Note: the PDK is modified. The flow below ran on IHP SG13G2 with a modified .lib file, in which the cells' delays, pin capacitances and power were randomly rescaled. The results are therefore not those of the original IHP SG13G2. The other PDK files (.lef, .gds, wire RC) are unchanged.

$ cat src/rtl/op_eval_unit.sv
// -----------------------------------------------------------------------------
// op_eval_unit
// Registered evaluator for a fixed set of unsigned operators. Operands are
// captured on a rising clock edge; single-cycle operators complete in the
// accept cycle, while / and % run through an iterative restoring divider that
// produces one quotient bit per cycle, MSB first.
//
// Ports
//   clk        rising-edge clock
//   rst_n      asynchronous active-low reset
//   in_valid   operand/opcode valid
//   in_ready   unit can accept (high only in IDLE, low while in reset)
//   op_sel     opcode (0..13 legal, 14/15 flagged as bad_op)
//   a, b       operands, WIDTH bits, unsigned
//   out_valid  result valid, held until out_ready
//   out_ready  consumer accepts result
//   result     result, zero-extended to 2*WIDTH
//   div_zero   / or % issued with b == 0 (qualified by out_valid)
//   bad_op     illegal opcode (qualified by out_valid)
// -----------------------------------------------------------------------------
module op_eval_unit #(
   parameter int WIDTH = 8
) (
   input  logic               clk,
   input  logic               rst_n,
   input  logic               in_valid,
   output logic               in_ready,
   input  logic [3:0]         op_sel,
   input  logic [WIDTH-1:0]   a,
   input  logic [WIDTH-1:0]   b,
   output logic               out_valid,
   input  logic               out_ready,
   output logic [2*WIDTH-1:0] result,
   output logic               div_zero,
   output logic               bad_op
);

   localparam int CW = $clog2(WIDTH + 1);

   typedef enum logic [1:0] {IDLE, BUSY, DONE} state_t;

   state_t             state_q, state_d;
   logic               in_ready_q, in_ready_d;
   logic [CW-1:0]      cnt_q, cnt_d;
   logic [WIDTH-1:0]   quot_q, quot_d;
   logic [WIDTH-1:0]   rem_q, rem_d;
   logic [WIDTH-1:0]   dvsr_q, dvsr_d;
   logic               is_mod_q, is_mod_d;
   logic [2*WIDTH-1:0] result_q, result_d;
   logic               div_zero_q, div_zero_d;
   logic               bad_op_q, bad_op_d;

   logic [2*WIDTH-1:0] op_res;
   logic               op_dz;
   logic               op_bad;

   logic [WIDTH:0]     rem_sh;
   logic [WIDTH:0]     rem_sub;
   logic               q_bit;
   logic [WIDTH-1:0]   rem_next;

   logic               accept;
   logic               needs_div;

   // Single-cycle operator results, evaluated straight from the input operands
   // so they can be registered on the accept edge.
   always_comb begin
      // NOTE: every output of a combinational block gets a default first, so
      // no path through the case leaves it unassigned and infers a latch.
      op_res = '0;
      op_dz  = 1'b0;
      op_bad = 1'b0;
      case (op_sel)
         4'd0:  op_res = (2*WIDTH)'(a) * (2*WIDTH)'(b);
         4'd1:  begin
                   op_res[WIDTH-1:0] = '1;        // divide-by-zero quotient
                   op_dz             = (b == '0);
                end
         4'd2:  op_res = (2*WIDTH)'(a) + (2*WIDTH)'(b);
         4'd3:  op_res[WIDTH-1:0] = a - b;
         4'd4:  begin
                   op_res[WIDTH-1:0] = a;         // divide-by-zero remainder
                   op_dz             = (b == '0);
                end
         4'd5:  op_res[0] = (a == '0);
         4'd6:  op_res[0] = (a != '0) && (b != '0);
         4'd7:  op_res[0] = (a != '0) || (b != '0);
         4'd8:  op_res[0] = (a < b);
         4'd9:  op_res[0] = (a > b);
         4'd10: op_res[0] = (a == b);
         4'd11: op_res[WIDTH-1:0] = ~b;
         4'd12: op_res[0] = ^b;
         4'd13: op_res[1:0] = (a != '0) ? 2'd1 : 2'd2;
         default: op_bad = 1'b1;
      endcase
   end

   // One restoring-division step. The remainder stays below the divisor, so
   // the shifted value is below twice the divisor and the borrow out of the
   // trial subtraction alone decides the quotient bit.
   always_comb begin
      rem_sh   = {rem_q, quot_q[WIDTH-1]};
      rem_sub  = rem_sh - {1'b0, dvsr_q};
      q_bit    = ~rem_sub[WIDTH];
      rem_next = q_bit ? rem_sub[WIDTH-1:0] : rem_sh[WIDTH-1:0];
   end

   // in_ready is registered, so it reads 0 during reset and rises on the
   // first clock after release.
   assign accept    = in_valid && in_ready_q;
   assign needs_div = ((op_sel == 4'd1) || (op_sel == 4'd4)) && (b != '0);

   always_comb begin
      state_d    = state_q;
      cnt_d      = cnt_q;
      quot_d     = quot_q;
      rem_d      = rem_q;
      dvsr_d     = dvsr_q;
      is_mod_d   = is_mod_q;
      result_d   = result_q;
      div_zero_d = div_zero_q;
      bad_op_d   = bad_op_q;
      case (state_q)
         IDLE: begin
            if (accept) begin
               div_zero_d = 1'b0;
               bad_op_d   = 1'b0;
               if (needs_div) begin
                  // result keeps its previous value until the divide lands.
                  state_d  = BUSY;
                  cnt_d    = CW'(WIDTH);
                  quot_d   = a;
                  rem_d    = '0;
                  dvsr_d   = b;
                  is_mod_d = op_sel[2];   // opcode 4 is %, opcode 1 is /
               end else begin
                  state_d    = DONE;
                  result_d   = op_res;
                  div_zero_d = op_dz;
                  bad_op_d   = op_bad;
               end
            end
         end
         BUSY: begin
            quot_d = {quot_q[WIDTH-2:0], q_bit};
            rem_d  = rem_next;
            cnt_d  = cnt_q - CW'(1);
            if (cnt_q == CW'(1)) begin
               state_d  = DONE;
               result_d = is_mod_q ? (2*WIDTH)'(rem_next) : (2*WIDTH)'(quot_d);
            end
         end
         DONE: begin
            if (out_ready) state_d = IDLE;
         end
         default: state_d = IDLE;
      endcase
      in_ready_d = (state_d == IDLE);
   end

   always_ff @(posedge clk or negedge rst_n) begin
      if (!rst_n) begin
         state_q    <= IDLE;
         in_ready_q <= 1'b0;
         cnt_q      <= '0;
         quot_q     <= '0;
         rem_q      <= '0;
         dvsr_q     <= '0;
         is_mod_q   <= 1'b0;
         result_q   <= '0;
         div_zero_q <= 1'b0;
         bad_op_q   <= 1'b0;
      end else begin
         // NOTE: state registers use non-blocking assignments so every
         // register samples the pre-edge values, independent of statement order.
         state_q    <= state_d;
         in_ready_q <= in_ready_d;
         cnt_q      <= cnt_d;
         quot_q     <= quot_d;
         rem_q      <= rem_d;
         dvsr_q     <= dvsr_d;
         is_mod_q   <= is_mod_d;
         result_q   <= result_d;
         div_zero_q <= div_zero_d;
         bad_op_q   <= bad_op_d;
      end
   end

   assign in_ready  = in_ready_q;
   assign out_valid = (state_q == DONE);
   assign result    = result_q;
   assign div_zero  = div_zero_q;
   assign bad_op    = bad_op_q;

endmodule

$ cat config.mk
export PLATFORM = ihp-sg13g2
export DESIGN_NAME = op_eval_unit
export DESIGN_NICKNAME = d
export VERILOG_FILES = /design/src/rtl/op_eval_unit.sv
export SDC_FILE = /design/constraint.sdc
export NUM_CORES = 1
export LEC_CHECK = 0
export BUFFER_PORTS_ARGS = -buffer_cell sg13g2_buf_2
export CELL_PAD_IN_SITES_DETAIL_PLACEMENT = 1
export CELL_PAD_IN_SITES_GLOBAL_PLACEMENT = 1
export CORE_MARGIN = 24
export CORE_UTILIZATION = 50
export DETAILED_ROUTE_END_ITERATION = 8
export LIB_FILES = /design/modified/sg13g2_stdcell_typ_1p20V_25C.lib
export PLACE_DENSITY = 0.85
export SETUP_SLACK_MARGIN = 0.05
export SYNTH_ARGS = -nofsm -noshare
export SYNTH_HDL_FRONTEND = slang
export SYNTH_SLANG_ARGS = --single-unit
$ cat constraint.sdc
create_clock -name clk -period 4 [get_ports clk]
set_input_delay 0.4 -clock clk [delete_from_list [all_inputs] [get_ports clk]]
set_output_delay 0.4 -clock clk [all_outputs]
set_load 0.02 [all_outputs]
$ cat ihp-sg13g2_excerpts/config.mk
# Excerpt of ihp-sg13g2/config.mk
# The design's config.mk overrides what is set with ?=.
export DONT_USE_CELLS += \
sg13g2_lgcp_1 \
sg13g2_sighold \
sg13g2_slgcp_1 \
sg13g2_dfrbp_2
export MIN_ROUTING_LAYER    ?= Metal2
export MAX_ROUTING_LAYER    ?= Metal5
$ cat ihp-sg13g2_excerpts/tech.lef
# Excerpt of ihp-sg13g2/lef/sg13g2_tech.lef
LAYER Metal2
  TYPE ROUTING ;
  DIRECTION VERTICAL ;
  PITCH 0.48 ;
  WIDTH 0.20 ;
END Metal2
LAYER Metal3
  TYPE ROUTING ;
  DIRECTION HORIZONTAL ;
  PITCH 0.42 ;
  WIDTH 0.20 ;
END Metal3
LAYER Metal4
  TYPE ROUTING ;
  DIRECTION VERTICAL ;
  PITCH 0.48 ;
  WIDTH 0.20 ;
END Metal4
LAYER Metal5
  TYPE ROUTING ;
  DIRECTION HORIZONTAL ;
  PITCH 0.42 ;
  WIDTH 0.20 ;
END Metal5
# Excerpt of ihp-sg13g2/lef/sg13g2_stdcell.lef
SITE CoreSite
  CLASS CORE ;
  SIZE 0.48 BY 3.78 ;
END CoreSite
$ cat ihp-sg13g2_excerpts/setRC.tcl
# Excerpt of ihp-sg13g2/setRC.tcl
# Resistance in kohm and capacitance in pF, per um of wire. Final timing uses extracted values instead.
set_layer_rc -layer Metal2 -resistance 2.53519E-03 -capacitance 1.69121E-04
set_layer_rc -layer Metal3 -resistance 1.54329E-03 -capacitance 1.82832E-04
set_layer_rc -layer Metal4 -resistance 6.31424E-04 -capacitance 1.66454E-04
set_layer_rc -layer Metal5 -resistance 6.84051E-04 -capacitance 8.57431E-05
set_wire_rc -signal -resistance 2.07259E-03 -capacitance 1.73072E-04
set_wire_rc -clock -resistance 2.48603E-03 -capacitance 1.44812E-04
$ cat ihp-sg13g2_excerpts/modified/cells.lib
/* modified .lib (not the original values) */
/* An excerpt, not the whole library; the values are the modified ones that the flow read. Cells:
   for some kinds of gate, the type with the most instances after synthesis (run 1). It also covers
   part of the worst setup path after synthesis (run 1). Some of that path's arcs have their delay
   table, with only the index points near the path's slews and loads. Where several tables fit an
   arc's edges, the slowest sets its delay; tables that set no delay on this path are left out. The
   other tables are samples, cut to their first index points. Everything else is left out. */
/* /design/modified/sg13g2_stdcell_typ_1p20V_25C.lib (modified) */
library (sg13g2_stdcell_typ_1p20V_25C) {
  delay_model : table_lookup;
  capacitive_load_unit (1,pf);
  leakage_power_unit : "1pW";
  time_unit : "1ns";
  voltage_unit : "1V";
  nom_voltage : 1.2;
  power_lut_template (POWER_7x7ds1) {
    variable_1 : input_transition_time;
    variable_2 : total_output_net_capacitance;
  }
  lu_table_template (TIMING_DELAY_7x7ds1) {
    variable_1 : input_net_transition;
    variable_2 : total_output_net_capacitance;
  }
  power_lut_template (passive_POWER_7x1ds1) {
    variable_1 : input_transition_time;
  }
  cell (sg13g2_a21o_1) {
    area : 12.7008;
    pin (X) {
      direction : "output";
      function : "((A1*A2)+B1)";
      timing () {
        related_pin : "A2";
        timing_sense : positive_unate;
        timing_type : combinational;
        when : "!B1";
        cell_fall (TIMING_DELAY_7x7ds1) {
          index_1 ("0.0186, 0.0966");
          index_2 ("0.001, 0.0234");
          values ( \
            "0.0844645, 0.138628", \
            "0.110715, 0.165431" \
          );
        }
      }
    }
    pin (A1) {
      direction : "input";
      capacitance : 0.00201101;
    }
    pin (A2) {
      direction : "input";
      capacitance : 0.00207743;
    }
    pin (B1) {
      direction : "input";
      capacitance : 0.00194741;
    }
  }
  cell (sg13g2_a21oi_1) {
    area : 9.072;
    cell_leakage_power : 52.6594;
    pin (Y) {
      direction : "output";
      function : "!((A1*A2)+B1)";
    }
    pin (A1) {
      direction : "input";
      capacitance : 0.0022303;
    }
    pin (A2) {
      direction : "input";
      capacitance : 0.00225662;
    }
    pin (B1) {
      direction : "input";
      capacitance : 0.00212993;
    }
  }
  cell (sg13g2_and2_1) {
    area : 9.072;
    cell_leakage_power : 59.1723;
    pin (X) {
      direction : "output";
      function : "(A*B)";
      timing () {
        related_pin : "A";
        timing_sense : positive_unate;
        timing_type : combinational;
        cell_rise (TIMING_DELAY_7x7ds1) {
          index_1 ("0.0186, 0.0966");
          index_2 ("0.001, 0.0234, 0.039");
          values ( \
            "0.0901646, 0.183712, 0.243148", \
            "0.133943, 0.228813, 0.288146" \
          );
        }
      }
    }
    pin (A) {
      direction : "input";
      capacitance : 0.00185607;
    }
    pin (B) {
      direction : "input";
      capacitance : 0.00185137;
    }
  }
  cell (sg13g2_buf_1) {
    area : 7.2576;
    cell_leakage_power : 76.1187;
    pin (X) {
      direction : "output";
      function : "A";
    }
    pin (A) {
      direction : "input";
      capacitance : 0.00203705;
    }
  }
  cell (sg13g2_buf_4) {
    area : 14.5152;
    pin (X) {
      direction : "output";
      function : "A";
      timing () {
        related_pin : "A";
        timing_sense : positive_unate;
        timing_type : combinational;
        cell_fall (TIMING_DELAY_7x7ds1) {
          index_1 ("0.0186, 0.0966");
          index_2 ("0.001, 0.0936, 0.156");
          values ( \
            "0.0512046, 0.10385, 0.132888", \
            "0.081873, 0.135345, 0.164512" \
          );
        }
      }
    }
    pin (A) {
      direction : "input";
      capacitance : 0.00333193;
    }
  }
  cell (sg13g2_dfrbpq_1) {
    area : 48.9888;
    cell_leakage_power : 239.943;
    pin (Q) {
      direction : "output";
      function : "IQ";
      timing () {
        related_pin : "CLK";
        timing_sense : non_unate;
        timing_type : rising_edge;
        cell_rise (TIMING_DELAY_7x7ds1) {
          index_1 ("0.0186, 0.0966, 0.174");
          index_2 ("0.001, 0.0234, 0.039");
          values ( \
            "0.211021, 0.299101, 0.357577", \
            "0.261742, 0.350598, 0.409231", \
            "0.296395, 0.385088, 0.443706" \
          );
        }
      }
    }
    pin (CLK) {
      direction : "input";
      capacitance : 0.00202187;
      internal_power () {
        rise_power (passive_POWER_7x1ds1) {
          index_1 ("0.0186, 0.0966");
          values ( \
            "0.00950025, 0.00916803" \
          );
        }
      }
    }
    pin (D) {
      direction : "input";
      capacitance : 0.00103632;
    }
    pin (RESET_B) {
      direction : "input";
      capacitance : 0.00371326;
    }
    ff (IQ,IQN) {
      clear : "RESET_B'";
      clocked_on : "CLK";
      next_state : "D";
    }
  }
  cell (sg13g2_inv_1) {
    area : 5.4432;
    cell_leakage_power : 44.7323;
    pin (Y) {
      direction : "output";
      function : "!(A)";
      timing () {
        related_pin : "A";
        timing_sense : negative_unate;
        timing_type : combinational;
        cell_rise (TIMING_DELAY_7x7ds1) {
          index_1 ("0.0186, 0.0966");
          index_2 ("0.001, 0.0234, 0.039");
          values ( \
            "0.01748, 0.0721624, 0.108916", \
            "0.0338584, 0.108272, 0.146491" \
          );
        }
      }
    }
    pin (A) {
      direction : "input";
      capacitance : 0.00249468;
    }
  }
  cell (sg13g2_mux2_1) {
    area : 18.144;
    cell_leakage_power : 130.56;
    pin (X) {
      direction : "output";
      function : "(!S*A0)+(S*A1)";
      timing () {
        related_pin : "S";
        timing_sense : positive_unate;
        timing_type : combinational;
        when : "(!A0 * A1)";
        cell_fall (TIMING_DELAY_7x7ds1) {
          index_1 ("0.0186, 0.0966");
          index_2 ("0.001, 0.0234");
          values ( \
            "0.113643, 0.182808", \
            "0.145656, 0.215061" \
          );
        }
      }
    }
    pin (A0) {
      direction : "input";
      capacitance : 0.00266933;
    }
    pin (A1) {
      direction : "input";
      capacitance : 0.00276923;
    }
    pin (S) {
      direction : "input";
      capacitance : 0.0048483;
    }
  }
  cell (sg13g2_nand2_1) {
    area : 7.2576;
    cell_leakage_power : 55.247;
    pin (Y) {
      direction : "output";
      function : "!(A*B)";
    }
    pin (A) {
      direction : "input";
      capacitance : 0.0023376;
    }
    pin (B) {
      direction : "input";
      capacitance : 0.00241228;
    }
  }
  cell (sg13g2_nand2_2) {
    area : 10.8864;
    pin (Y) {
      direction : "output";
      function : "!(A*B)";
      timing () {
        related_pin : "B";
        timing_sense : negative_unate;
        timing_type : combinational;
        cell_fall (TIMING_DELAY_7x7ds1) {
          index_1 ("0.0186, 0.0966");
          index_2 ("0.001, 0.0468, 0.078");
          values ( \
            "0.0425955, 0.169145, 0.25359", \
            "0.0728415, 0.216094, 0.301448" \
          );
        }
      }
    }
    pin (A) {
      direction : "input";
      capacitance : 0.00452921;
    }
    pin (B) {
      direction : "input";
      capacitance : 0.00462764;
    }
  }
  cell (sg13g2_nor2_1) {
    area : 7.2576;
    cell_leakage_power : 38.974;
    pin (Y) {
      direction : "output";
      function : "!(A+B)";
    }
    pin (A) {
      direction : "input";
      capacitance : 0.00282783;
    }
    pin (B) {
      direction : "input";
      capacitance : 0.00271473;
    }
  }
  cell (sg13g2_nor4_2) {
    area : 21.7728;
    pin (Y) {
      direction : "output";
      function : "!(A+B+C+D)";
      timing () {
        related_pin : "B";
        timing_sense : negative_unate;
        timing_type : combinational;
        cell_rise (TIMING_DELAY_7x7ds1) {
          index_1 ("0.0186, 0.0966, 0.174");
          index_2 ("0.001, 0.0468");
          values ( \
            "0.0915057, 0.32784", \
            "0.113324, 0.350801", \
            "0.127524, 0.369062" \
          );
        }
      }
    }
    pin (A) {
      direction : "input";
      capacitance : 0.00535576;
    }
    pin (B) {
      direction : "input";
      capacitance : 0.00531696;
    }
    pin (C) {
      direction : "input";
      capacitance : 0.00527502;
    }
    pin (D) {
      direction : "input";
      capacitance : 0.00514659;
    }
  }
  cell (sg13g2_o21ai_1) {
    area : 9.072;
    cell_leakage_power : 79.7832;
    pin (Y) {
      direction : "output";
      function : "!((A1+A2)*B1)";
      timing () {
        related_pin : "A2";
        timing_sense : negative_unate;
        timing_type : combinational;
        cell_fall (TIMING_DELAY_7x7ds1) {
          index_1 ("0.0966, 0.174");
          index_2 ("0.001, 0.0234");
          values ( \
            "0.056309, 0.151867", \
            "0.0677442, 0.177887" \
          );
        }
      }
      internal_power () {
        related_pin : "B1";
        rise_power (POWER_7x7ds1) {
          index_1 ("0.0186, 0.0966");
          index_2 ("0.001, 0.0234, 0.039");
          values ( \
            "0.00146722, 0.00191215, 0.00190555", \
            "0.00133435, 0.00170767, 0.00174143" \
          );
        }
      }
    }
    pin (A1) {
      direction : "input";
      capacitance : 0.00360756;
    }
    pin (A2) {
      direction : "input";
      capacitance : 0.00357444;
    }
    pin (B1) {
      direction : "input";
      capacitance : 0.0034343;
    }
  }
  cell (sg13g2_or2_1) {
    area : 9.072;
    cell_leakage_power : 98.8097;
    pin (X) {
      direction : "output";
      function : "(A+B)";
      timing () {
        related_pin : "A";
        timing_sense : positive_unate;
        timing_type : combinational;
        cell_rise (TIMING_DELAY_7x7ds1) {
          index_1 ("0.0186, 0.0966, 0.174");
          index_2 ("0.001, 0.0234");
          values ( \
            "0.06764, 0.146809", \
            "0.112236, 0.192034", \
            "0.140996, 0.221837" \
          );
        }
      }
    }
    pin (A) {
      direction : "input";
      capacitance : 0.00264156;
    }
    pin (B) {
      direction : "input";
      capacitance : 0.00245792;
    }
  }
  cell (sg13g2_xnor2_1) {
    area : 14.5152;
    cell_leakage_power : 91.5405;
    pin (Y) {
      direction : "output";
      function : "!(A^B)";
      timing () {
        related_pin : "A";
        timing_sense : positive_unate;
        timing_type : combinational;
        when : "B";
        cell_rise (TIMING_DELAY_7x7ds1) {
          index_1 ("0.0186, 0.0966, 0.174, 0.3294");
          index_2 ("0.001, 0.0234");
          values ( \
            "0.102824, 0.198673", \
            "0.146513, 0.243751", \
            "0.176398, 0.275202", \
            "0.219592, 0.321518" \
          );
        }
      }
      timing () {
        related_pin : "A";
        timing_sense : non_unate;
        timing_type : combinational;
        cell_rise (TIMING_DELAY_7x7ds1) {
          index_1 ("0.0186, 0.0966, 0.174, 0.3294, 0.6408");
          index_2 ("0.001, 0.0234");
          values ( \
            "0.0766985, 0.262845", \
            "0.115532, 0.308202", \
            "0.139657, 0.347377", \
            "0.171851, 0.416672", \
            "0.21245, 0.528035" \
          );
        }
      }
      internal_power () {
        related_pin : "B";
        rise_power (POWER_7x7ds1) {
          index_1 ("0.0186, 0.0966, 0.174");
          index_2 ("0.001, 0.0234, 0.039");
          values ( \
            "0.00469325, 0.00467374, 0.00456727", \
            "0.00449431, 0.00458732, 0.00456472", \
            "0.0044976, 0.00459555, 0.0045631" \
          );
        }
      }
    }
    pin (A) {
      direction : "input";
      capacitance : 0.00517205;
    }
    pin (B) {
      direction : "input";
      capacitance : 0.00468125;
    }
  }
}
Results with the modified .lib:
== Word level (Yosys, flattened, before mapping) ==
Index checks and enable logic that the tools add are counted.
Widths: inputs -> output; s select.
Storage, ports and cells
  flip-flop bits (word level): 50
  logic and storage cells: 89
Cells by class
  $add $sub $neg: 4
  multipliers: 1
  order comparisons: 2
  equality and inequality tests: 21
  mux-type cells: 29
  bitwise operators: 2
  reduce and logical (&&, ||, !) cells: 20
Operators by type and width (count)
  $mux 16: 3
  $mux 8: 6
  $pmux 8 s2: 3
  $pmux 6 s6: 1
  $pmux 16 s2: 1
  $eq 4x4->1 const B: 6
  $eq 4x3->1 const B: 4
  $logic_not 8->1: 2
  $mul 8x8->16: 1
  $reduce_bool 8->1: 2
  $pmux 1 s14: 1
  $reduce_or 14->1: 1
  $mux 2: 5
  $add 8x8->9: 1
  $sub 9x8->9: 1
  $eq 4x1->1 const B: 2
  $eq 4x2->1 const B: 2
  $eq 8x8->1: 1
  $gt 8x8->1: 1
  $lt 8x8->1: 1
  $mux 4: 2
  $ne 2x2->1 const B: 4
  $not 8->8: 1
  $pmux 4 s2: 1
  other kinds (18): 26

== Longest topological paths before layout ==
Gate-level depths: netlist (run 1).
  word-level depth: 7
  depth in mapped cells: 21
  depth with buffers taken out: 14

== Worst setup path after synthesis (run 1) ==
Ideal clock, no wire load.
  path kind: in2reg
  start: in b[6]
  end: reg result_q[11] (netlist: result[11])
  library setup time: 0.165 ns
  arrival time: 2.698 ns
  required time: 3.835 ns
  slack: 1.137 ns
  stages: 16
  cells stage by stage: buf_8 > nand2_2 > xnor2_1 > xnor2_1 > xnor2_1 > xnor2_1 > xnor2_1 > xnor2_1 > xnor2_1 > nand2_2 > a21o_1 > buf_4 > mux2_1 > nor4_2 > xnor2_1 > o21ai_1
On the way
  word-level cells in the longest chain between the ends: 5
RTL lines
  from (decl): RTL line 30  | input logic [WIDTH-1:0] b,
  $mul 8x8->16: RTL line 74  | 4'd0: op_res = (2*WIDTH)'(a) * (2*WIDTH)'(b);
  $pmux 8 s2: RTL line 73  | case (op_sel)
  $mux 16: RTL line 128  | if (needs_div) begin
  $mux 16: RTL line 125  | if (accept) begin
  $pmux 16 s2: RTL line 123  | case (state_q)
  to (signal assigned): RTL line 183  | result_q <= result_d;
  to (decl): RTL line 49  | logic [2*WIDTH-1:0] result_q, result_d;
Parallel ways exist; a longest one is shown, timed or not. The select of a mux whose other input is x is not followed.
A chain may end at the register's enable or synchronous reset.

== Worst setup path after layout (run 1) ==
  start: in a[2]
  end: reg result_q[11] (netlist: result[11])
On the way
  word-level cells in the longest chain between the ends: 5
RTL lines
  from (decl): RTL line 29  | input logic [WIDTH-1:0] a,
  $mul 8x8->16: RTL line 74
  $pmux 8 s2: RTL line 73
  $mux 16: RTL line 128
  $mux 16: RTL line 125
  $pmux 16 s2: RTL line 123
Every way passes these cells. The select of a mux whose other input is x is not followed.

== The excerpt's cells in the synthesized netlist (run 1) ==
Instances and area
  nand2_1: count 138, area of all instances 1001.5 um^2
  o21ai_1: count 121, area of all instances 1097.7 um^2
  xnor2_1: count 85, area of all instances 1233.8 um^2
  buf_1: count 79, area of all instances 573.4 um^2
  nor2_1: count 72, area of all instances 522.5 um^2
  a21oi_1: count 62, area of all instances 562.5 um^2
  dfrbpq_1: count 50, area of all instances 2449.4 um^2
  inv_1: count 41, area of all instances 223.2 um^2
  and2_1: count 29, area of all instances 263.1 um^2
  a21o_1: count 18, area of all instances 228.6 um^2
  or2_1: count 16, area of all instances 145.2 um^2
  mux2_1: count 12, area of all instances 217.7 um^2
  nand2_2: count 3, area of all instances 32.7 um^2
  buf_4: count 2, area of all instances 29.0 um^2
  nor4_2: count 1, area of all instances 21.8 um^2
  types not in the excerpt (16): count 222, area of all instances 2555.6 um^2
  all cells: count 951, area of all instances 11157.7 um^2

== Cell delays on the worst setup path before layout (run 1) ==
Ideal clock, no wire load.
Start of the path
  path kind: in2reg
  input arrival: 0.4000 ns
Arc by arc
  buf_8: timing arc A->X, transitions rise->rise, input slew 0.0000 ns, load 0.0143 pF, cell delay 0.0427 ns
  nand2_2: timing arc B->Y, transitions rise->fall, input slew 0.0163 ns, load 0.0096 pF, cell delay 0.0655 ns
  xnor2_1: timing arc A->Y, transitions fall->rise, input slew 0.0517 ns, load 0.0047 pF, cell delay 0.1244 ns
  xnor2_1: timing arc B->Y, transitions rise->rise, input slew 0.1035 ns, load 0.0216 pF, cell delay 0.2928 ns
  xnor2_1: timing arc A->Y, transitions rise->rise, input slew 0.2941 ns, load 0.0095 pF, cell delay 0.2542 ns
  xnor2_1: timing arc B->Y, transitions rise->rise, input slew 0.1915 ns, load 0.0102 pF, cell delay 0.2288 ns
  xnor2_1: timing arc A->Y, transitions rise->rise, input slew 0.1994 ns, load 0.0047 pF, cell delay 0.1999 ns
  xnor2_1: timing arc B->Y, transitions rise->rise, input slew 0.1229 ns, load 0.0074 pF, cell delay 0.1794 ns
  xnor2_1: timing arc A->Y, transitions rise->rise, input slew 0.1484 ns, load 0.0074 pF, cell delay 0.1946 ns
  nand2_2: timing arc A->Y, transitions rise->fall, input slew 0.1435 ns, load 0.0044 pF, cell delay 0.0837 ns
  a21o_1: timing arc A2->X, transitions fall->fall, input slew 0.0600 ns, load 0.0032 pF, cell delay 0.1037 ns
  buf_4: timing arc A->X, transitions fall->fall, input slew 0.0239 ns, load 0.0182 pF, cell delay 0.0631 ns
  mux2_1: timing arc S->X, transitions fall->fall, input slew 0.0238 ns, load 0.0053 pF, cell delay 0.1292 ns
  nor4_2: timing arc B->Y, transitions fall->rise, input slew 0.0441 ns, load 0.0052 pF, cell delay 0.1204 ns
  xnor2_1: timing arc A->Y, transitions rise->rise, input slew 0.0930 ns, load 0.0038 pF, cell delay 0.1565 ns
  o21ai_1: timing arc A2->Y, transitions rise->fall, input slew 0.1128 ns, load 0.0010 pF, cell delay 0.0589 ns
End of the path
  arrival time: 2.6978 ns
  required time: 3.8351 ns
  slack: 1.1374 ns

Results with the modified .lib:
==> flow_summary.yaml, run 1 <==
timing:
  max_slew_margin_pct: 82.58
  rsz0062_at_grt: "no"
  max_freq_mhz: 318.4
  tns_ns: 0
  worstMarginPinSlew_ns: 0.4368
  period_share_pct: 78.51
  drv_fanout: 0
  fin_worst_skew_ns: 0.003144
  drv_slew: 0
  finalHoldViolations: 0
  layout_min_cycle_time_ns: 3.140
  setup_violations: 0
placement:
  placed_area_sq_um: 11340
  io_buffers: 43
  globalplace.congestion: 0.5225
  dp_hpwl_mm: 21.81
critical_path:
  startpoint_type: "input port"
  cp-end-kind: "flop"
  path_class: "input port to flop"
  cp_max_fo: 7
  reg2reg_depth: 15
  worstPathRequired_ns: 3.95
  reg2reg_to: "result[1]"
  slowest_delay_ns: 0.40
  slowest_stage: "xnor2_1"
  crit_chain: "buf_2 -> nand2_2 -> xnor2_1 -> xnor2_1 -> xnor2_1 -> xnor2_1 -> xnor2_1 -> xnor2_1 -> xnor2_1 -> nand2_2 -> a21o_1 -> mux2_1 -> nor4_2 -> xnor2_1 -> o21ai_1"
  path_common_cell: "xnor2_1"
  r2r-start: "quot_q[7]"
  crit_arrival_ns: 3.09
  rrSetupSlack_ns: 1.50
floorplanning:
  fp.dieW_um: 197.4
  die_area_sq_um: 38960
  core-area_sq_um: 21440
  die_h_um: 197.4
  start_util_pct: 52.04
  io_pins: 44
  n_tap_cell: 0
  num_rows: 38
flow_run:
  max-cap-violations: 0
clock_tree:
  clock-root-buffer: "buf_8"
  post_cts.repair.setup_buffers: 0
  cts_resized: 0
  cts.path.max_buffers: 2
  postCtsHoldBufs: 0
  cts_made_buffers: 9
  htreeDepth: 3
  clk_pin_slew_worst_paths_ns: 0.02
  clk_latency_ns: 0.13
  cts.sinks: 50
  cts_tree: "built"
worst_hold_path:
  holdPathStages: 2
  hold_start: "result[2]"
  hp-class: "flop to flop"
  whs_endpoint: "result[2]"
global_routing:
  grt_antenna_before_repair: 0
  grt_use_total_pct: 9.045
  grt_pass1_wl_mm: 42.32
  overflow: 0
  grt_max_degree: 9
  grt_pass1_vias: 6641
finish:
  nNetsFinal: 1014
  syn_to_final_growth_pct: 3.902
  drive_above_1_share_pct: 5.634
  final_cell_area_sq_um: 11590
  num_antenna_cells: 0
pwr:
  power_density_nw_per_um2: 195.0
  ir_drop_mv: 1.692
  p_leak_nw: 356.6
routing:
  drt_pre_antenna_iters: 4
  via_per_inst: 6.590
  via_count: 6550
  ant_nets: 0
  drc_errors: 0
  drt-total-wl_mm: 26.43
  routedWlPerCell_um: 26.59
  initialDrtViolationCount: 406
logic_synthesis:
  synthCells: 951
  yosys_warnings: 1
  syn_area_sq_um: 11160
  yosysSeqAreaShare_pct: 21.95
  syn-num-nets: 975
  synth.avg_cell_area_sq_um: 11.73
  synth.distinct_cells: 31
  ys_seq_elements: 50
run_status:
  status: "completed"
-- cell type report --
type                       instances  area (sq um)
multi-input combinational        775          7767
inverter                          41         223.2
sequential                        50          2449
clock buffer                      15         255.8
timing repair buffer             113         898.1
fill                            1668          9849
-- layer usage --
layer	routed length (um)	share of wire (%)	GRT usage, %	vias to the layer above
Metal4	1135	4.3	0.2039	2
Metal2	14370	54	23.84	3042
Metal1	-	-	-	3319
Metal5	2	0.0076	0	-
Metal3	10930	41	13.32	187
-- synthesized netlist by cell type --
master    number  area (sq um)
nand2b_1      32         290.3
nand2_1      138          1002
or2_1         16         145.2
nor3_1        26         235.9
buf_4          2         29.03
nor4_1        14         152.4
xor2_1        36         522.5
a22oi_1       24         260.4
or4_1          2         29.03
and4_1         5         72.58
o21ai_1      121          1098
inv_1         41         223.2
buf_16         1         45.36
or3_1          5         63.50
a221oi_1      18         261.3
buf_8          3         70.76
nand3b_1       2         25.40
dfrbpq_1      50          2449
a21oi_1       62         562.5
nor2_1        72         522.5
nand3_1       22         199.6
nor4_2         1         21.77
a21o_1        18         228.6
nor2b_1       16         145.2
mux2_1        12         217.7
and3_1         4         50.80
buf_1         79         573.4
xnor2_1       85          1234
nand2_2        3         32.66
nand4_1       12         130.6
and2_1        29         263.1
-- power breakdown --
part	switching, W	internal [W]
clock network	0.000111	0.000106
registers	0.000103	0.000813
logic	0.000757	0.000369
-- how the worst max path moves through the flow --
stage / depth (start not counted) / startpoint / to / slack [ns]
after floorplan: 16 / b[6] / result[11] / 1.14
after global placement: 15 / a[2] / result[11] / 0.90
after detailed placement: 15 / a[2] / result[11] / 0.73
after CTS: 15 / a[2] / result[11] / 0.88
after global routing: 15 / a[2] / result[11] / 0.53
final: 15 / a[2] / result[11] / 0.86
-- worst max-delay path: cells and delay by family --
kind | cells | cell delay, ns
AOI/OAI and AO/OA | 2 | 0.25
xor gates and xnor gates | 8 | 1.89
and+or+nand+nor | 3 | 0.32
buffers and inverters | 1 | 0.07
muxes | 1 | 0.15
-- registers in the layout, indices dropped and copies added (netlist names), 2 cells and up --
signal,cells
dvsr_q,8
quot_q,8
state_q,2
cnt_q,4
rem_q,8
result,16
-- through the flow --
stage | power, W | utilization, % | cells | hold WS [ns] | setup slack (ns)
after global routing | 0.002462 | 54.07 | 994 | 0.3872 | 0.5304
final | 0.002260 | 54.07 | 994 | 0.3550 | 0.8596
after global placement | 0.001994 | 52.88 | 979 | 0.3436 | 0.8982
after floorplan | 0.001717 | - | 951 | 0.3401 | 1.137
after detailed placement | 0.002045 | 52.88 | 979 | 0.3469 | 0.7329
after CTS | 0.002271 | 54.07 | 994 | 0.3562 | 0.8822
-- cell usage in the layout (no fill, tap or decap), types with 16 or more instances in the layout --
master    instances
nand2b_1         32
and2_1           29
xor2_1           36
buf_2            43
inv_1            41
a21o_1           18
a221oi_1         18
or2_1            16
a21oi_1          62
nor2_1           72
o21ai_1         121
a22oi_1          24
dfrbpq_1         50
buf_1            76
nor3_1           26
xnor2_1          85
nand2_1         138
nor2b_1          16
nand3_1          22
-- logic make-up (layout without fill, tap and decap cells) --
| family | Yosys count | after routing | share of synthesized area (%) |
|---|---|---|---|
| flip-flops | 50 | 50 | 21.95 |
| AND/OR/NAND/NOR | 399 | 399 | 30.31 |
| buffers and inverters | 126 | 169 | 8.440 |
| AO/OA/AOI/OAI | 243 | 243 | 21.60 |
| multiplexers | 12 | 12 | 1.951 |
| XOR/XNOR | 121 | 121 | 15.74 |
(Power assumes the default switching activity.)
==> run 2, diff against run 1 <==
Settings changed: CORE_UTILIZATION 50 to 43, PLACE_DENSITY 0.85 to 0.77.
Clock period 4 ns to 2.6 ns, I/O delays scaled along.
Results with the modified .lib:
==> flow_summary.yaml, run 2 (same netlist as run 1, synthesis figures left out) <==
pwr:
  power_density_nw_per_um2: 285.1
  p_leak_nw: 446.0
  sequentialPowerShare_pct: 38.5
  clkPwrFrac_pct: 9.4
  swShare_pct: 43.00
  p_switching_w: 0.001574
  finalPower_w: 0.003661
  comb_power_share_pct: 52.0
  intPower_w: 0.002087
  ir_drop_mv: 3.597
clock_tree:
  cts.path.max_buffers: 2
  clk_pin_slew_worst_paths_ns: 0.03
  cts_tree: "built"
  cts.sinks: 50
  postCtsHoldBufs: 0
  clk_latency_ns: 0.13
  htreeDepth: 3
  cts_made_buffers: 9
  clock-root-buffer: "buf_8"
global_routing:
  grt_antenna_before_repair: 0
  grt_pass1_wl_mm: 43.65
  grt_use_total_pct: 8.132
  overflow: 0
  grt_max_degree: 9
  grt_pass1_vias: 6800
floorplanning:
  die_area_sq_um: 43720
  core-area_sq_um: 24920
  io_pins: 44
  fp.dieW_um: 209.1
  n_tap_cell: 0
  die_h_um: 209.1
  start_util_pct: 44.78
  num_rows: 41
routing:
  drt-total-wl_mm: 28.03
  drc_errors: 0
  ant_nets: 0
  via_count: 6960
  via_per_inst: 6.132
  initialDrtViolationCount: 372
  routedWlPerCell_um: 24.70
  drt_pre_antenna_iters: 5
critical_path:
  worstPathRequired_ns: 2.58
  crit_arrival_ns: 2.54
  cp_top_family: "XOR/XNOR gates"
  path_class: "input port to flop"
  slowest_delay_ns: 0.24
  critPathBufInv: 4
  reg2reg_depth: 16
  crit_chain: "buf_2 -> buf_2 -> nand2_2 -> xnor2_1 -> xnor2_1 -> buf_1 -> xnor2_1 -> xnor2_1 -> buf_2 -> xor2_1 -> xor2_1 -> nor2_1 -> or4_1 -> a21o_1 -> a22oi_1 -> xnor2_1 -> o21ai_1"
  cp-end-kind: "flop"
  slowest_stage: "or4_1"
  startpoint_type: "input port"
  crit_start: "b[4]"
  reg2reg_to: "result[3]"
  path_common_cell: "xnor2_1"
  r2r-start: "quot_q[7]"
  rrSetupSlack_ns: 0.36
  cp_max_fo: 6
placement:
  dp_hpwl_mm: 22.79
  io_buffers: 43
  globalplace.congestion: 0.5016
finish:
  fillers: 1965
  layout_common_cells: "buf_1, nand2_1, o21ai_1"
  syn_to_final_growth_pct: 15.07
  largest_register_ffs: 16
  nNetsFinal: 1155
  final_util_pct: 51.53
  drive_above_1_share_pct: 8.987
  final_common_cell: "buf_1"
  num_antenna_cells: 0
run_status:
  status: "completed"
timing:
  layout_min_cycle_time_ns: 2.564
  rsz0062_at_grt: "yes"
  max_freq_mhz: 390.0
  period_share_pct: 98.63
  setup_violations: 0
  finalHoldViolations: 0
  max_slew_margin_pct: 82.73
  fin_hold_ws_ns: 0.2870
  drv_slew: 0
  fin_worst_skew_ns: 0.003052
  drv_fanout: 0
  worstMarginPinSlew_ns: 0.4331
worst_hold_path:
  hold_start: "out_ready"
  whs_endpoint: "state_q[1]"
  holdPathStages: 2
  hp-class: "input port to flop"
flow_run:
  max-cap-violations: 0
==> run 2: cell type report <==
type,instances,area [sq um],area share [%]
Timing Repair Buffer,254,2070,16.12
Sequential cell,50,2449,19.08
Inverter,41,223.2,1.738
Clock buffer,15,255.8,1.992
Multi-Input combinational cell,775,7842,61.07
==> run 2: how the worst max path moves through the flow <==
stage | cells after the start | endpoint | slack [ns]
finish | 17 | result[14] | 0.04
global route | 19 | result[14] | -0.10
CTS | 19 | result[11] | 0.04
detailed placement | 17 | result[11] | -0.20
global placement | 16 | result[11] | -0.07
floorplan | 17 | result[14] | -0.1
==> run 2: per-stage QoR <==
step	cell area, sq um	setup slack (ns)	setup TNS, ns	std cells
finish	12840	0.03569	0	1135
floorplan	11160	-0.09760	-0.3577	951
global route	12840	-0.1035	-0.4691	1135
detailed placement	12120	-0.1965	-0.9555	1083
CTS	12450	0.04292	0	1107
global placement	12120	-0.07361	-0.1441	1083
==> run 2: metal layers <==
metal   part of all wire [%]  wire [um]  GRT usage (%)
Metal2                    58      16150          22.29
Metal4                   3.6       1015              0
Metal5                     0          0              0
Metal3                    39      10860          11.42
==> run 2: power by group through the flow <==
stage,Sequential [W],Clock [W],Combinational [W]
finish,0.00141,0.000344,0.00191
global route,0.00145,0.000374,0.00217
CTS,0.00142,0.000349,0.00185
detailed placement,0.00142,0,0.00184
global placement,0.00141,0,0.00176
floorplan,0.00140,0,0.00125
==> run 2: worst reg2reg max path, stage delays in order (launching register included) <==
cell and delay [ns]:
dfrbpq_1 0.26, nand2b_1 0.13, a21o_1 0.12, a21oi_1 0.08, o21ai_1 0.19, a221oi_1 0.12, nor3_1 0.18, o21ai_1 0.09
a21oi_1 0.08, xor2_1 0.16, buf_2 0.10, buf_1 0.07, nand2_1 0.07, xor2_1 0.20, nor2_1 0.06, a21oi_1 0.11
o21ai_1 0.07
==> run 2: repair_timing <==
| item | 4_1_cts | 5_1_grt |
|---|---|---|
| gates resized for setup | 2 | 29 |
| endpoints found under the setup margin | 5 | 15 |
| setup buffers | 9 | 28 |
| gates cloned | 0 | 0 |
| pin swaps | 9 | 46 |
| endpoints found under the hold margin | 0 | 0 |
==> run 3, diff against run 2 <==
Clock period 2.6 ns to 2.3 ns, I/O delays scaled along.
Results with the modified .lib:
==> flow_summary.yaml, run 3 (same netlist as run 1, synthesis figures left out) <==
routing:
  ant_nets: 0
  drt-total-wl_mm: 34.04
  wl_metal2_mm: 19.07
  routedWlPerCell_um: 26.99
  drt_pre_antenna_iters: 5
  drc_errors: 0
  wl_metal4_mm: 2.596
  via_per_inst: 6.289
  wl_metal3_mm: 12.37
  initialDrtViolationCount: 569
  via_count: 7930
finish:
  final_common_cell: "buf_1"
  final_cell_area_sq_um: 14050
  drive_above_1_share_pct: 10.71
  layout_common_cells: "buf_1, nand2_1, o21ai_1"
  largest_register_ffs: 16
  syn_to_final_growth_pct: 25.93
  register_area_sq_um: 2451
  stdcell_count: 1261
  nNetsFinal: 1281
  multi_input_area_sq_um: 7871
  fillers: 1956
  num_antenna_cells: 0
timing:
  drv_slew: 0
  worstMarginPinSlew_ns: 0.4955
  max_freq_mhz: 369.6
  fin_worst_skew_ns: 0.003858
  layout_min_cycle_time_ns: 2.705
  drv_fanout: 0
  max_slew_margin_pct: 80.24
  tns_ns: -2.950
  rsz0062_at_grt: "yes"
  finalHoldViolations: 0
  setup_violations: 9
  period_share_pct: 117.6
  fin_hold_ws_ns: 0.2565
  final.setup.worst_slack_ns: -0.4053
critical_path:
  crit_chain: "buf_16 -> nand2_2 -> xnor2_1 -> xnor2_1 -> buf_2 -> xnor2_1 -> buf_2 -> buf_1 -> buf_1 -> buf_1 -> buf_2 -> xor2_1 -> nor3_1 -> a221oi_1 -> buf_2 -> xor2_1 -> nor2_1 -> or4_1 -> a21o_1 -> a21o_1 -> or3_1 -> nand3_1"
  cp_top_family: "XOR/XNOR gates"
  worstPathRequired_ns: 2.27
  r2r-start: "rem_q[0]"
  cp_max_fo: 4
  startpoint_type: "input port"
  reg2reg_depth: 16
  slowest_delay_ns: 0.25
  reg2reg_to: "result[5]"
  path_common_cell: "buf_2"
  path_class: "input port to flop"
  critPathBufInv: 8
  rrSetupSlack_ns: 0.25
  worst-path-stages: 22
  crit_arrival_ns: 2.68
  slowest_stage: "or4_1"
  cp-end-kind: "flop"
placement:
  placed_area_sq_um: 12930
  dp_hpwl_mm: 23.97
  globalplace.congestion: 0.5216
  io_buffers: 43
  dp.cells: 1188
clock_tree:
  clock-root-buffer: "buf_8"
  cts_tree: "built"
  clk_pin_slew_worst_paths_ns: 0.02
  clk_latency_ns: 0.14
  cts.path.max_buffers: 2
  cts_made_buffers: 9
  htreeDepth: 3
  cts.sinks: 50
  postCtsHoldBufs: 0
worst_hold_path:
  hp-class: "input port to flop"
  holdPathStages: 2
  whs_endpoint: "state_q[1]"
  hold_start: "out_ready"
flow_run:
  max-cap-violations: 0
floorplanning:
  fp.dieW_um: 209.1
  start_util_pct: 44.78
  die_h_um: 209.1
  core-area_sq_um: 24920
  io_pins: 44
  num_rows: 41
  n_tap_cell: 0
  die_area_sq_um: 43720
global_routing:
  grt_max_degree: 9
  overflow: 0
  grt_pass1_vias: 7523
  grt_antenna_before_repair: 0
  grt_pass1_wl_mm: 49.46
  grt_use_total_pct: 9.225
pwr:
  clkPwrFrac_pct: 8.7
  ir_drop_mv: 3.960
  p_switching_w: 0.001965
  intPower_w: 0.002500
  power_density_nw_per_um2: 317.7
  swShare_pct: 44.00
  p_leak_nw: 390.3
  comb_power_share_pct: 55.7
  sequentialPowerShare_pct: 35.6
run_status:
  status: "complete, but fails checks"
  violations: "setup timing"
run 3: through the flow:
stage / util (%) / setup slack, ns / total power (W)
after floorplan: - / -0.3622 / 0.002986
after global placement: 51.87 / -0.3500 / 0.003699
after detailed placement: 51.87 / -0.4004 / 0.003812
after CTS: 55.06 / -0.1366 / 0.004323
after global routing: 56.39 / -0.5915 / 0.004854
final: 56.39 / -0.4053 / 0.004465
run 3: worst register-to-register path, stage delays in order (launching register included):
cell and delay [ns]:
dfrbpq_2 0.27, nand2b_1 0.10, a21o_1 0.10, a21oi_1 0.07
o21ai_1 0.08, buf_2 0.09, a221oi_1 0.08, nor3_2 0.10
o21ai_1 0.08, a21oi_1 0.08, xor2_1 0.17, buf_2 0.11
nand2_1 0.08, xnor2_1 0.19, a21oi_1 0.09, o21ai_1 0.15
o21ai_1 0.07
run 3: cell type report:
| class | instances | share of cell area, % |
|---|---|---|
| repair buffers | 380 | 23.14 |
| multi-input cells | 775 | 56.01 |
| flip-flops and latches | 50 | 17.44 |
| inverters | 41 | 1.588 |
| clock buffers | 15 | 1.821 |
run 3: worst max-delay path by stage:
stage / startpoint / endpoint / slack, ns
3_3_place_gp: a[1] / result[12] / -0.35
6_report: a[1] / result[13] / -0.41
3_5_place_dp: b[4] / result[13] / -0.40
5_1_grt: a[5] / result[13] / -0.59
2_1_floorplan: a[1] / result[14] / -0.36
4_1_cts: a[1] / result[12] / -0.14
run 3: what timing repair did:
item                                    CTS  global route
resized for setup                        39            25
pin swaps                                57            52
setup buffers                            38            21
endpoints found under the setup margin   12            15
run 3: layer usage:
layer	vias up	share of wire [%]	GRT usage (%)
Metal1	3863	-	-
Metal2	3701	56	25.68
Metal3	364	36	12.31
Metal4	2	7.6	0.4228
Metal5	-	0.015	0
run 3: power groups by stage:
stage	Sequential [W]	Clock [W]	Combinational [W]
3_3_place_gp	0.00158	0	0.00212
3_5_place_dp	0.00159	0	0.00222
4_1_cts	0.00159	0.000393	0.00234
2_1_floorplan	0.00158	0	0.00141
5_1_grt	0.00162	0.000428	0.00280
6_report	0.00159	0.000388	0.00249
